$ cat src/rtl/fir_pkg.sv
// Shared defaults, derived widths and FSM state encoding for the
// time-multiplexed FIR MAC scheduler.
package fir_pkg;

  localparam int DEF_N_TAPS  = 6;
  localparam int DEF_BW_IN   = 6;
  localparam int DEF_BW_COEF = 6;
  localparam int DEF_BW_OUT  = 8;
  localparam int DEF_SHIFT   = 5;

  // Accumulator must hold N_TAPS full-precision products without overflow.
  function automatic int acc_width(input int bw_in, input int bw_coef, input int n_taps);
    return bw_in + bw_coef + $clog2(n_taps);
  endfunction

  localparam int DEF_BW_ACC = acc_width(DEF_BW_IN, DEF_BW_COEF, DEF_N_TAPS);

  typedef enum logic [1:0] {
    S_IDLE = 2'd0,
    S_MAC  = 2'd1,
    S_OUT  = 2'd2
  } state_t;

endpackage

$ cat src/rtl/fir_sat.sv
// Arithmetic right shift of the accumulator followed by saturation to the
// signed output range. Purely combinational.
module fir_sat
  import fir_pkg::*;
#(
  parameter int BW_acc = DEF_BW_ACC,
  parameter int BW_out = DEF_BW_OUT,
  parameter int SHIFT  = DEF_SHIFT
) (
  input  logic signed [BW_acc-1:0] acc_in,
  output logic signed [BW_out-1:0] y_out
);

  localparam logic signed [BW_acc-1:0] Y_MAX =
    {{(BW_acc-BW_out+1){1'b0}}, {(BW_out-1){1'b1}}};
  localparam logic signed [BW_acc-1:0] Y_MIN =
    {{(BW_acc-BW_out+1){1'b1}}, {(BW_out-1){1'b0}}};

  logic signed [BW_acc-1:0] shifted;

  always_comb begin
    shifted = acc_in >>> SHIFT;
    if (shifted > Y_MAX) begin
      y_out = Y_MAX[BW_out-1:0];
    end else if (shifted < Y_MIN) begin
      y_out = Y_MIN[BW_out-1:0];
    end else begin
      y_out = shifted[BW_out-1:0];
    end
  end

endmodule

$ cat src/rtl/fir_mac_scheduler.sv
// FIR filter sharing one multiplier and one accumulator across all taps:
// accept a sample in IDLE, one tap per cycle in MAC, hold the result in OUT.
module fir_mac_scheduler
  import fir_pkg::*;
#(
  parameter int N_TAPS  = DEF_N_TAPS,
  parameter int BW_in   = DEF_BW_IN,
  parameter int BW_coef = DEF_BW_COEF,
  parameter int BW_out  = DEF_BW_OUT,
  parameter int SHIFT   = DEF_SHIFT
) (
  input  logic                      clk,
  input  logic                      rst,
  input  logic signed [BW_in-1:0]   x_in,
  input  logic                      in_valid,
  output logic                      in_ready,
  output logic signed [BW_out-1:0]  y_out,
  output logic                      out_valid,
  input  logic                      out_ready,
  input  logic                      cfg_we,
  input  logic [$clog2(N_TAPS)-1:0] cfg_addr,
  input  logic signed [BW_coef-1:0] cfg_data,
  output logic                      busy
);

  localparam int AW      = $clog2(N_TAPS);
  localparam int BW_ACC  = acc_width(BW_in, BW_coef, N_TAPS);
  localparam int BW_PROD = BW_in + BW_coef;
  localparam logic [AW-1:0] K_LAST = AW'(N_TAPS - 1);

  state_t                    state_q, state_d;
  logic [AW-1:0]             k_q, k_d;
  logic signed [BW_ACC-1:0]  acc_q, acc_d, acc_sum;
  logic signed [BW_in-1:0]   d_q    [N_TAPS];
  logic signed [BW_in-1:0]   d_d    [N_TAPS];
  logic signed [BW_coef-1:0] coef_q [N_TAPS];
  logic signed [BW_coef-1:0] coef_d [N_TAPS];
  logic signed [BW_out-1:0]  y_q, y_d, y_sat;
  logic                      out_valid_q, out_valid_d;
  logic signed [BW_PROD-1:0] prod;

  assign prod    = BW_PROD'(coef_q[k_q]) * BW_PROD'(d_q[k_q]);
  assign acc_sum = acc_q + BW_ACC'(prod);

  // Saturate the sum including the last tap, so y_out is registered on the
  // same edge that enters OUT and no extra pipeline state is needed.
  fir_sat #(
    .BW_acc(BW_ACC),
    .BW_out(BW_out),
    .SHIFT (SHIFT)
  ) u_sat (
    .acc_in(acc_sum),
    .y_out (y_sat)
  );

  always_comb begin
    state_d     = state_q;
    k_d         = k_q;
    acc_d       = acc_q;
    d_d         = d_q;
    coef_d      = coef_q;
    y_d         = y_q;
    out_valid_d = out_valid_q;

    case (state_q)
      S_IDLE: begin
        if (cfg_we && (int'(cfg_addr) < N_TAPS)) begin
          coef_d[cfg_addr] = cfg_data;
        end
        if (in_valid) begin
          for (int unsigned i = 1; i < N_TAPS; i++) begin
            d_d[i] = d_q[i-1];
          end
          d_d[0]  = x_in;
          acc_d   = '0;
          k_d     = '0;
          state_d = S_MAC;
        end
      end
      S_MAC: begin
        acc_d = acc_sum;
        k_d   = k_q + AW'(1);
        if (k_q == K_LAST) begin
          k_d         = '0;
          y_d         = y_sat;
          out_valid_d = 1'b1;
          state_d     = S_OUT;
        end
      end
      S_OUT: begin
        if (out_ready) begin
          out_valid_d = 1'b0;
          state_d     = S_IDLE;
        end
      end
      default: begin
        out_valid_d = 1'b0;
        state_d     = S_IDLE;
      end
    endcase
  end

  always_ff @(posedge clk or negedge rst) begin
    if (!rst) begin
      state_q     <= S_IDLE;
      k_q         <= '0;
      acc_q       <= '0;
      y_q         <= '0;
      out_valid_q <= 1'b0;
      for (int unsigned i = 0; i < N_TAPS; i++) begin
        d_q[i]    <= '0;
        coef_q[i] <= '0;
      end
    end else begin
      state_q     <= state_d;
      k_q         <= k_d;
      acc_q       <= acc_d;
      y_q         <= y_d;
      out_valid_q <= out_valid_d;
      d_q         <= d_d;
      coef_q      <= coef_d;
    end
  end

  assign in_ready  = (state_q == S_IDLE);
  assign busy      = (state_q != S_IDLE);
  assign y_out     = y_q;
  assign out_valid = out_valid_q;

endmodule

$ cat config.mk
export PLATFORM = asap7
export DESIGN_NAME = fir_mac_scheduler
export DESIGN_NICKNAME = d
export VERILOG_FILES = /design/src/rtl/fir_pkg.sv /design/src/rtl/fir_sat.sv /design/src/rtl/fir_mac_scheduler.sv
export SDC_FILE = /design/constraint.sdc
export NUM_CORES = 1
export LEC_CHECK = 0
export BUFFER_PORTS_ARGS = -buffer_cell BUFx4_ASAP7_75t_R
export CORE_MARGIN = 1
export CORE_UTILIZATION = 40
export CORNER = BC
export DETAILED_ROUTE_END_ITERATION = 7
export PLACE_DENSITY = 0.65
export SYNTH_ARGS = -nofsm -noshare
export SYNTH_HDL_FRONTEND = slang
export SYNTH_SLANG_ARGS = --single-unit
export TNS_END_PERCENT = 5
$ cat constraint.sdc
# times in ps, capacitances in fF
create_clock -name clk -period 910 [get_ports clk]
set_clock_uncertainty 5 [all_clocks]
set_input_delay 182 -clock clk [delete_from_list [all_inputs] [get_ports clk]]
set_output_delay 182 -clock clk [all_outputs]
set_load 5 [all_outputs]
# Word-level counts from Yosys, hierarchy flattened

Cells that the tools add are included.

Flip-flop bits (word level): 101
Input port bits: 20
Word-level logic and storage cells: 69

$add $sub $neg: 2
$mul: 1
$lt $le $gt $ge: 6
Equal/unequal tests: 6
Muxes and demuxes: 23
Bitwise gates (word level): 3
Reductions and logical operators: 11

Operators with widths:

| operator                                                                          | count |
|---|---|
| 6-bit binary-select mux with 3-bit select                                         | 2 |
| 36-bit bitwise mux                                                                | 1 |
| 6-bit two-way mux                                                                 | 5 |
| 15-bit case mux with 2 select lines                                               | 1 |
| 6-bit demux with 3-bit select                                                     | 1 |
| 8-bit two-way mux                                                                 | 2 |
| 15-bit by 12-bit adder with 15-bit output                                         | 1 |
| 15-bit two-way mux                                                                | 1 |
| 6-bit by 6-bit multiplier with 12-bit output                                      | 1 |
| 10-bit by 8-bit greater-than comparator with 1-bit output (second input constant) | 1 |
| 10-bit by 8-bit less-than comparator with 1-bit output (second input constant)    | 1 |
| 4-bit greater-or-equal comparator (second input constant)                         | 2 |
| 3-bit inverter with 4-bit output                                                  | 2 |
| 2-bit AND reduction                                                               | 4 |
| 2-bit two-way mux                                                                 | 3 |
| 3-bit two-way mux                                                                 | 2 |
| 2-bit inequality test (second input constant)                                     | 3 |
| 2-bit case mux with 3 select lines                                                | 1 |
| 3-bit case mux with 2 select lines                                                | 1 |
| 3-bit AND reduction                                                               | 2 |
| 4-bit by 1-bit less-than comparator with 1-bit output (second input constant)     | 1 |
| 2-bit nonzero test                                                                | 2 |
| 3-bit by 1-bit adder with 3-bit output (second input constant)                    | 1 |
| 3-bit equality test (second input constant)                                       | 1 |
| other kinds (8)                                                                   | 10 |

# Longest topological paths before layout

Gate-level depths: netlist of run 1.

Depth in word-level cells: 9
Gate-level depth with buffers: 26

# Hierarchy

From an unflattened synthesis of run 1, not the netlist that was laid out.

Cells, all modules: 764
Area, all modules: 104.728 µm²

By module, submodules not included:

| module            | times used | cells each | area each (µm²) | seq. area each (µm²) |
|---|---|---|---|---|
| fir_mac_scheduler | 1          | 739        | 102.118         | 38.287 |
| fir_sat           | 1          | 25         | 2.610           | 0.000 |

# Least setup slack after synthesis of run 1

Ideal clock, no wire load.

Kind: reg2reg
Start: register k_q[1]
End: register y_q[6] (netlist: y_out[6])
Setup time: 5.7 ps
Data arrival time: 632.4 ps
Setup slack: 266.9 ps
Stages on the path, launching flop included: 22
Period minus slack after synthesis: 643.1 ps
Path through: DFFASRHQNx1 -> BUFx3 -> BUFx3 -> NAND2x1 -> OA211x2 -> AO21x1 -> AO32x1 -> BUFx2 -> NAND2x1 -> XOR2x2 -> XNOR2x2 -> FAx1 -> FAx1 -> FAx1 -> OR4x1 -> OA211x2 -> AO31x2 -> OA21x2 -> AO221x1 -> OR4x1 -> OR3x1 -> AO32x1

Cells in the longest elaborated chain, start to end: 9

RTL lines:

| element                                                | RTL line                 | text |
|---|---|---|
| from (decl)                                            | fir_mac_scheduler.sv:32  | `logic [AW-1:0] k_q, k_d;` |
| from (signal assigned)                                 | fir_mac_scheduler.sv:116 | `k_q <= k_d;` |
| 3-bit inverter with 4-bit output (implied by the code) | fir_mac_scheduler.sv:42  | `assign prod = BW_PROD'(coef_q[k_q]) * BW_PROD'(d_q[k_q]);` |
| 6-bit binary-select mux with 3-bit select              | fir_mac_scheduler.sv:42  |  |
| 6-bit two-way mux (implied by the code) (2 in a row)   | fir_mac_scheduler.sv:42  |  |
| 6-bit by 6-bit multiplier with 12-bit output           | fir_mac_scheduler.sv:42  |  |
| 15-bit by 12-bit adder with 15-bit output              | fir_mac_scheduler.sv:43  | `assign acc_sum = acc_q + BW_ACC'(prod);` |
| 10-bit by 8-bit less-than comparator with 1-bit output | fir_sat.sv:25            | `end else if (shifted < Y_MIN) begin` |
| 8-bit two-way mux                                      | fir_sat.sv:25            |  |
| 8-bit two-way mux                                      | fir_sat.sv:23            | `if (shifted > Y_MAX) begin` |
| to (signal assigned)                                   | fir_mac_scheduler.sv:118 | `y_q <= y_d;` |
| to (decl)                                              | fir_mac_scheduler.sv:38  | `logic signed [BW_out-1:0] y_q, y_d, y_sat;` |

Parallel ways exist; a longest one is shown, timed or not. The select of a mux whose other input is x is not followed.
A chain may end at the register's enable or synchronous reset.

# Worst setup path in the final report of run 1

Start: register k_q[2]
End: register y_q[6] (netlist: y_out[6])

Same word-level chain as after synthesis.

==> qor.csv, run 1 <==
metric;value;unit
vias_per_cell;7.03;
fp-row-count;61;
rsz0062_at_grt;no;
grt_pass1_vias;6767;
clk_path_buf_depth;2;
grt_max_degree;102;
port-buffer-count;30;
finalSetupViolCount;0;
wl_per_cell;2.06;um
clkLatencyLatePin;56;ps
period_share;0.832;
synthDistinctLibCells;46;
worstPathBufferInverterCount;2;
cap_viol_max_count;0;
tightest_slew;212;ps
ys_ff_latch;101;
hp-start;y_out[7];
cts_sinks;101;
rr_startpoint;k_q[2];
min_period;757;ps
drive_above_1_share;0.321;
cts_setup_buffers;0;
hold_buffers;0;
post_cts_resized;0;
finalSetupTns;0;ps
cp-startpoint;k_q[2];
worstPathCellList;BUFx3, NOR2x1, OA211x2, OR2x2, AND2x2, FAx1, FAx1, FAx1, INVx1, FAx1, XOR2x2, AND3x1, NAND2x1, OA21x2, AO221x1, OR4x1, OR3x1, AO32x1;
ant_nets;0;
drt-m2-wl;875;um
grt_pass1_wl;3470;um
async_flop_share;1.00;
end_kind;flip-flop;
synthFlopType;DFFASRHQNx1;
hold_class;flip-flop to flip-flop;
crit_family;adder cells;
fmax;1320;MHz
htree_num_levels;3;
cp-start-kind;flip-flop;
vias;7293;
die_h;18.6;um
cts_tree;done;
crit_required;956;ps
drc_errors;0;
path_class;flip-flop to flip-flop;
path_max_fanout;24;
ios;31;
m4_length;125;um
crit_top_cell;FAx1;
clk_pin_slew_worst_paths;30;ps
syn_to_final_growth;9.81;%
drtPass1Iterations;4;
die_area;347;sq um
hold_viol;0;
yosys_warnings;1;
clockRootBuffer;BUFx4;
nNetsFinal;962;
synth_area;111;sq um
drv_slew;0;
max_slew_margin;0.337;
synth_cells;813;
drt_iter0_markers;132;
drt-total-wl;2140;um
diodes;0;
overflow;0;
cts_buffers;9;
dp_hpwl;1580;um
outcome;completed;
grt_use_total;0.0770;
ys_seq_area_frac;0.346;
whs;34.1;ps
fp.dieW;18.6;um
wl_m3;1110;um
critPathSlowestCell;FAx1;
start_util;0.405;
place_congestion;0.558;
synth.avg_cell_area;0.136;sq um
coreArea;273;sq um
slowest_delay;140;ps
cp.arrival;802;ps
==> flip-flops by register name, summed over array words and instances, names as in the netlist <==
signal,count
acc_q,15
coef_q,36
d_q,36
k_q,3
out_valid,1
state_q,2
y_out,8
==> synth_stat cells, drive strengths merged, types with 6 or more instances <==
cell	count	area (sq um)
AND2	40	3.50
AND3	10	0.875
AO21	38	3.34
AO221	6	0.875
AO32	14	1.63
AOI21	17	1.98
BUF	47	3.72
DFFASRHQN	101	38.3
FA	31	6.33
INV	88	3.88
MAJ	13	1.71
NAND2	126	11.0
NOR2	29	2.54
OA21	79	8.06
OA211	31	3.62
OAI21	13	1.52
OAI22	7	1.02
OR2	22	1.92
OR3	11	0.977
OR4	10	1.02
XNOR2	28	4.52
XOR2	19	3.05
==> path summary, 6_finish.rpt <==
path                             end  slack (ps)  cells past startpoint
min in group asynchronous    d_q[15]         153                      1
min                         y_out[7]          34                      1
max                         y_out[6]         153                     18
min reg2reg                 y_out[7]          34                      1
max in group asynchronous  acc_q[10]         693                      1
max reg2reg                 y_out[6]         153                     18
==> area by class of cell <==
class / instances / area, sq um
fillers: 1343 / 152
multi-input cells: 576 / 64.7
flip-flops and latches: 101 / 38.3
tie cells: 101 / 4.42
inverters: 88 / 3.88
well taps: 122 / 3.56
repair buffers: 34 / 3.41
clock inverters: 7 / 2.32
clock buffers: 9 / 0.919
==> cells by family after synthesis <==
logic type               Yosys count  synth area share
AND/OR/NAND/NOR                  262             0.214
buffers and inverters            135            0.0686
flip-flops                       101             0.346
other                              1          0.000395
AO/OA/AOI/OAI                    223             0.230
adder cells (fa/ha/maj)           44            0.0726
XOR/XNOR                          47            0.0684
==> layer usage <==
layer,part of all wire,track usage,vias to the layer above
M7,0,0,-
M6,0,0,0
M5,0.013,0.0117,0
M4,0.058,0.0150,27
M3,0.52,0.160,278
M2,0.41,0.188,4242
M1,-,-,2746
==> through the flow <==
| step | utilization | std cells | cell area [sq um] | worst slack (ps) |
|---|---|---|---|---|
| finish | 0.445 | 1038 | 122 | 153 |
| global route | 0.445 | 1038 | 122 | 132 |
| CTS | 0.445 | 1038 | 122 | 159 |
| detailed placement | 0.433 | 1022 | 118 | 164 |
| global placement | 0.433 | 1022 | 118 | 171 |
| floorplan | - | 913 | 115 | 267 |
==> layout by cell type, fill, tap and decap left out, types with 4 or more instances in the layout <==
master / synthesis / routed
AND2x2: 40 / 40
AND3x1: 10 / 10
AND4x1: 5 / 5
AO21x1: 37 / 37
AO221x1: 6 / 6
AO32x1: 14 / 14
AOI21x1: 17 / 17
BUFx3: 7 / 4
BUFx4: 0 / 39
DFFASRHQNx1: 101 / 101
FAx1: 31 / 31
INVx1: 86 / 86
MAJx2: 13 / 13
NAND2x1: 126 / 126
NOR2x1: 29 / 29
OA211x2: 31 / 31
OA21x2: 79 / 79
OAI21x1: 13 / 13
OAI22x1: 7 / 7
OR2x2: 22 / 22
OR3x1: 10 / 10
OR4x1: 10 / 10
TIEHIx1: 1 / 101
XNOR2x2: 26 / 26
XOR2x2: 19 / 19
Power of run 1 is not shown: default switching activity piles up to over one toggle a cycle in this logic, so the estimate is an artifact.
==> run 2: changes to the inputs <==
- PLACE_DENSITY: 0.65 -> 0.67
- clock period: 910 -> 680 ps (I/O delays scaled with it)
==> qor.csv, run 2 (same netlist as run 1, synthesis figures left out) <==
metric;value;unit;change
cts_sinks;101;;unchanged
clkLatencyLatePin;53;ps;-3 ps
port-buffer-count;30;;unchanged
drt_iter0_markers;202;;+53%
min_period;651;ps;-106 ps
drtPass1Iterations;4;;unchanged
place_congestion;0.563;;+0.86%
tightest_slew;210;ps;-1.97 ps
fmax;1540;MHz;+16%
r2r_setup_slack;29;ps;-124 ps
rsz0062_at_grt;no;;
finalSetupTns;0;ps;unchanged
syn_to_final_growth;9.85;%;about the same
overflow;0;;unchanged
hold_viol;0;;unchanged
max_slew_margin;0.343;;+0.00616
multi_input_area;64.7;sq um;unchanged
post_cts_resized;0;;unchanged
vias_per_cell;7.13;;+1.5%
seq_area;38.3;sq um;unchanged
grt_pass1_vias;6766;;-0.015%
min_to;y_out[7];;
vias;7480;;+2.6%
path_class;flip-flop to flip-flop;;
cp-start-kind;flip-flop;;
hold_depth;1;;unchanged
period_share;0.957;;+0.125
cp.arrival;695;ps;-107 ps
ios;31;;unchanged
grt_use_total;0.0754;;-0.00157
hp-start;y_out[7];;
final_util;0.445;;about the same
clk_path_buf_depth;2;;unchanged
hold_buffers;0;;unchanged
clockRootBuffer;BUFx4;;
end_kind;flip-flop;;
drv_slew;0;;unchanged
drive_above_1_share;0.329;;+0.00806
cts_buffers;9;;unchanged
outcome;completed;;
whs;34.3;ps;+0.221 ps
fp-row-count;61;;unchanged
ant_nets;0;;unchanged
cts_tree;done;;
layout_common_cells;126 x NAND2x1, 101 x DFFASRHQNx1, 101 x TIEHIx1;;
final_cell_area;122;sq um;about the same
drc_errors;0;;unchanged
timing.rr.end;y_out[6];;
die_h;18.6;um;unchanged
drt-total-wl;2140;um;+0.14%
crit_top_cell;FAx1;;
cap_viol_max_count;0;;unchanged
die_area;347;sq um;unchanged
critPathSlowestCell;FAx1;;
grt_pass1_wl;3400;um;-1.8%
crit_family;adder cells;;
postPlaceCellArea;119;sq um;+0.67%
top_regs;coef_q x36, d_q x36, acc_q x15;;
crit_required;725;ps;-231 ps
worstPathCellList;BUFx3, NAND2x1, OA211x2, AO21x1, AO32x1, AND2x2, FAx1, FAx1, FAx1, INVx1, FAx1, OR2x2, MAJx2, MAJx2, MAJx2, OA21x2, AO221x1, OR4x1, OR3x1, AO32x1;;
diodes;0;;unchanged
start_util;0.405;;unchanged
slowest_delay;59;ps;-81 ps
dp_hpwl;1580;um;-0.29%
reg2reg_depth;20;;+2
rr_startpoint;k_q[1];;
worstPathBufferInverterCount;2;;unchanged
finalSetupViolCount;0;;unchanged
wl_per_cell;2.04;um;-0.91%
coreArea;273;sq um;unchanged
nNetsFinal;974;;+1.2%
fp.dieW;18.6;um;unchanged
htree_num_levels;3;;unchanged
clk_pin_slew_worst_paths;26;ps;-4 ps
layout_commonest_cell;NAND2x1;;
path_max_fanout;27;;+13%
fillers;1352;;+0.67%
grt_max_degree;102;;unchanged
hold_class;flip-flop to flip-flop;;
==> run 2: cell types whose count changed in the layout (fill, tap and decap cells not counted) <==
cell,before,now
BUFx3,4,16
CKINVDCx10,2,0
CKINVDCx12,1,0
CKINVDCx5p33,0,1
CKINVDCx6p67,3,2
INVx11,1,0
INVx4,0,1
INVx5,0,2
==> run 2: metrics by stage <==
step | setup WS (ps) | std cells
3_5_place_dp | -2.86 | 1031
6_report | 29.2 | 1049
4_1_cts | 3.42 | 1048
5_1_grt | 8.63 | 1049
2_1_floorplan | 36.9 | 913
3_3_place_gp | 2.48 | 1031
==> run 2: repair_timing <==
action | CTS | global route
setup buffers | 2 | 1
setup endpoints to repair | 7 | 8
pin swaps | 1 | 1
==> run 2: worst max-delay path by stage <==
stage | slack [ps] | end | depth (start not counted) | startpoint
after floorplan | 37 | y_out[6] | 21 | k_q[1]
after global placement | 2 | y_out[6] | 19 | k_q[1]
after detailed placement | -3 | y_out[6] | 21 | k_q[1]
after CTS | 3 | y_out[6] | 20 | k_q[1]
after global routing | 9 | y_out[6] | 20 | k_q[1]
final | 29 | y_out[6] | 20 | k_q[1]
==> run 2: layout make-up <==
type	count	area share
clock buffers	9	0.00755
clock inverters	6	0.0108
inverters	88	0.0319
multi-input cells	576	0.533
flip-flops and latches	101	0.315
well taps	122	0.0293
tie cells	101	0.0363
repair buffers	46	0.0367
==> run 2: routing by layer <==
layer  vias to the layer above  track usage  wire length, um
M1                        2768            -                -
M5                           0       0.0107               24
M2                        4334        0.179              832
M3                         353        0.162             1130
M4                          25       0.0138              153
M7                           -            0                0
M6                           0            0                0
Power of run 2 is left out for the same reason.
==> run 3: changes to the inputs <==
- RECOVER_POWER: default -> 100
==> qor.csv, run 3 (same netlist as run 1, synthesis figures left out) <==
metric;value;unit;change
path_class;flip-flop to flip-flop;;
port-buffer-count;30;;unchanged
cp-start-kind;flip-flop;;
cts_sinks;101;;unchanged
drt_iter0_markers;202;;unchanged
use_m4;0.0138;;unchanged
vias;7492;;+0.16%
layout_common_cells;126 x NAND2x1, 101 x DFFASRHQNx1, 101 x TIEHIx1;;
drtPass1Iterations;4;;unchanged
grt_max_degree;102;;unchanged
layout_commonest_cell;NAND2x1;;
grt_pass1_wl;3400;um;unchanged
drv_slew;102;;+102
coreArea;273;sq um;unchanged
drt-total-wl;2140;um;about the same
clkLatencyLatePin;53;ps;about the same
grt_util_m3;0.162;;unchanged
path_max_fanout;27;;unchanged
overflow;0;;unchanged
vias_per_cell;7.14;;+0.16%
layout_setup_ws;29.1;ps;-0.0212 ps
clk_pin_slew_worst_paths;26;ps;about the same
finalSetupViolCount;0;;unchanged
ios;31;;unchanged
place_congestion;0.563;;unchanged
crit_required;725;ps;about the same
end_kind;flip-flop;;
finalSetupTns;0;ps;unchanged
fillers;1356;;+0.30%
nNetsFinal;974;;unchanged
dp_hpwl;1580;um;unchanged
reg2reg_depth;20;;unchanged
clk_path_buf_depth;2;;unchanged
cp.arrival;695;ps;about the same
outcome;finished, violations left;;
postPlaceCellArea;119;sq um;unchanged
drive_above_1_share;0.328;;-0.00108
grt_use_total;0.0754;;unchanged
fmax;1540;MHz;about the same
failed_checks;capacitance limit, slew limit;;
wl_per_cell;2.04;um;about the same
min_period;651;ps;+0.0212 ps
tightest_slew;352;ps;+142 ps
cap_viol_max_count;1;;+1
syn_to_final_growth;9.77;%;about the same
final_cell_area;121;sq um;about the same
fp.dieW;18.6;um;unchanged
grt-busiest-layer;M2;;
hold_class;flip-flop to flip-flop;;
rsz0062_at_grt;no;;
cts_tree;done;;
die_area;347;sq um;unchanged
clockRootBuffer;BUFx4;;
drc_errors;0;;unchanged
hold_viol;0;;unchanged
post_cts_resized;0;;unchanged
fp-row-count;61;;unchanged
htree_num_levels;3;;unchanged
start_util;0.405;;unchanged
grt.m2_usage;0.179;;unchanged
post-place-ws;-2.86;ps;unchanged
top_regs;coef_q x36, d_q x36, acc_q x15;;
hold_buffers;0;;unchanged
max_slew_margin;-0.0994;;-0.443
cts_buffers;9;;unchanged
die_h;18.6;um;unchanged
period_share;0.957;;about the same
grt_pass1_vias;6766;;unchanged
hold_depth;1;;unchanged
diodes;0;;unchanged
ant_nets;0;;unchanged
-- run 3: cell count changes in the layout (fill, tap and decap cells not counted) --
cell	delta
BUFx4	-1
AO21x1	+1
AO21x2	-1
BUFx3	-3
BUFx2	+4
-- run 3: worst max-delay path: stages (launching register included) --
cell	delay, ps
DFFASRHQNx1	51
BUFx3	35
NAND2x1	9
OA211x2	28
AO21x1	16
AO32x1	36
AND2x2	25
FAx1	43
FAx1	59
FAx1	40
INVx1	15
FAx1	52
OR2x2	30
MAJx2	23
MAJx2	20
MAJx2	19
OA21x2	16
AO221x1	22
OR4x1	30
OR3x1	33
AO32x1	27
-- run 3: through the flow --
step	util	std cells	hold slack [ps]
floorplan	-	913	32.0
global placement	0.436	1031	33.4
detailed placement	0.436	1031	34.0
CTS	0.445	1048	34.3
global route	0.445	1049	35.5
finish	0.445	1049	34.3
-- run 3: routing by layer --
metal	share of wire	up-vias	wire, um
M1	-	2768	-
M3	0.53	354	1130
M6	0	0	0
M4	0.071	25	152
M2	0.39	4345	833
M7	0	-	0
M5	0.011	0	24
-- run 3: worst paths after layout --
| check | start | end | slack [ps] |
|---|---|---|---|
| setup reg to reg | k_q[1] | y_out[6] | 29 |
| hold reg to reg | y_out[7] | y_out[7] | 34 |
| min in group asynchronous | rst | d_q[34] | 145 |
| hold / removal | y_out[7] | y_out[7] | 34 |
| setup / recovery | k_q[1] | y_out[6] | 29 |
| max in group asynchronous | rst | coef_q[10] | 453 |
-- run 3: final cells by class --
| class | count | area (sq um) | share of cell area |
|---|---|---|---|
| Multi-Input combinational cell | 576 | 64.7 | 0.533 |
| Tap cell | 122 | 3.56 | 0.0293 |
| Tie cell | 101 | 4.42 | 0.0364 |
| Clock buffer | 9 | 0.919 | 0.00756 |
| Sequential cell | 101 | 38.3 | 0.315 |
| Inverter | 88 | 3.88 | 0.0319 |
| Clock inverter | 6 | 1.31 | 0.0108 |
| Timing Repair Buffer | 46 | 4.39 | 0.0361 |
-- run 3: what timing repair did --
item | in CTS | in global routing
pin swaps | 1 | 1
setup buffers | 2 | 1
setup endpoints to repair | 7 | 8
cloned | 0 | 0
Power of run 3 is left out for the same reason.
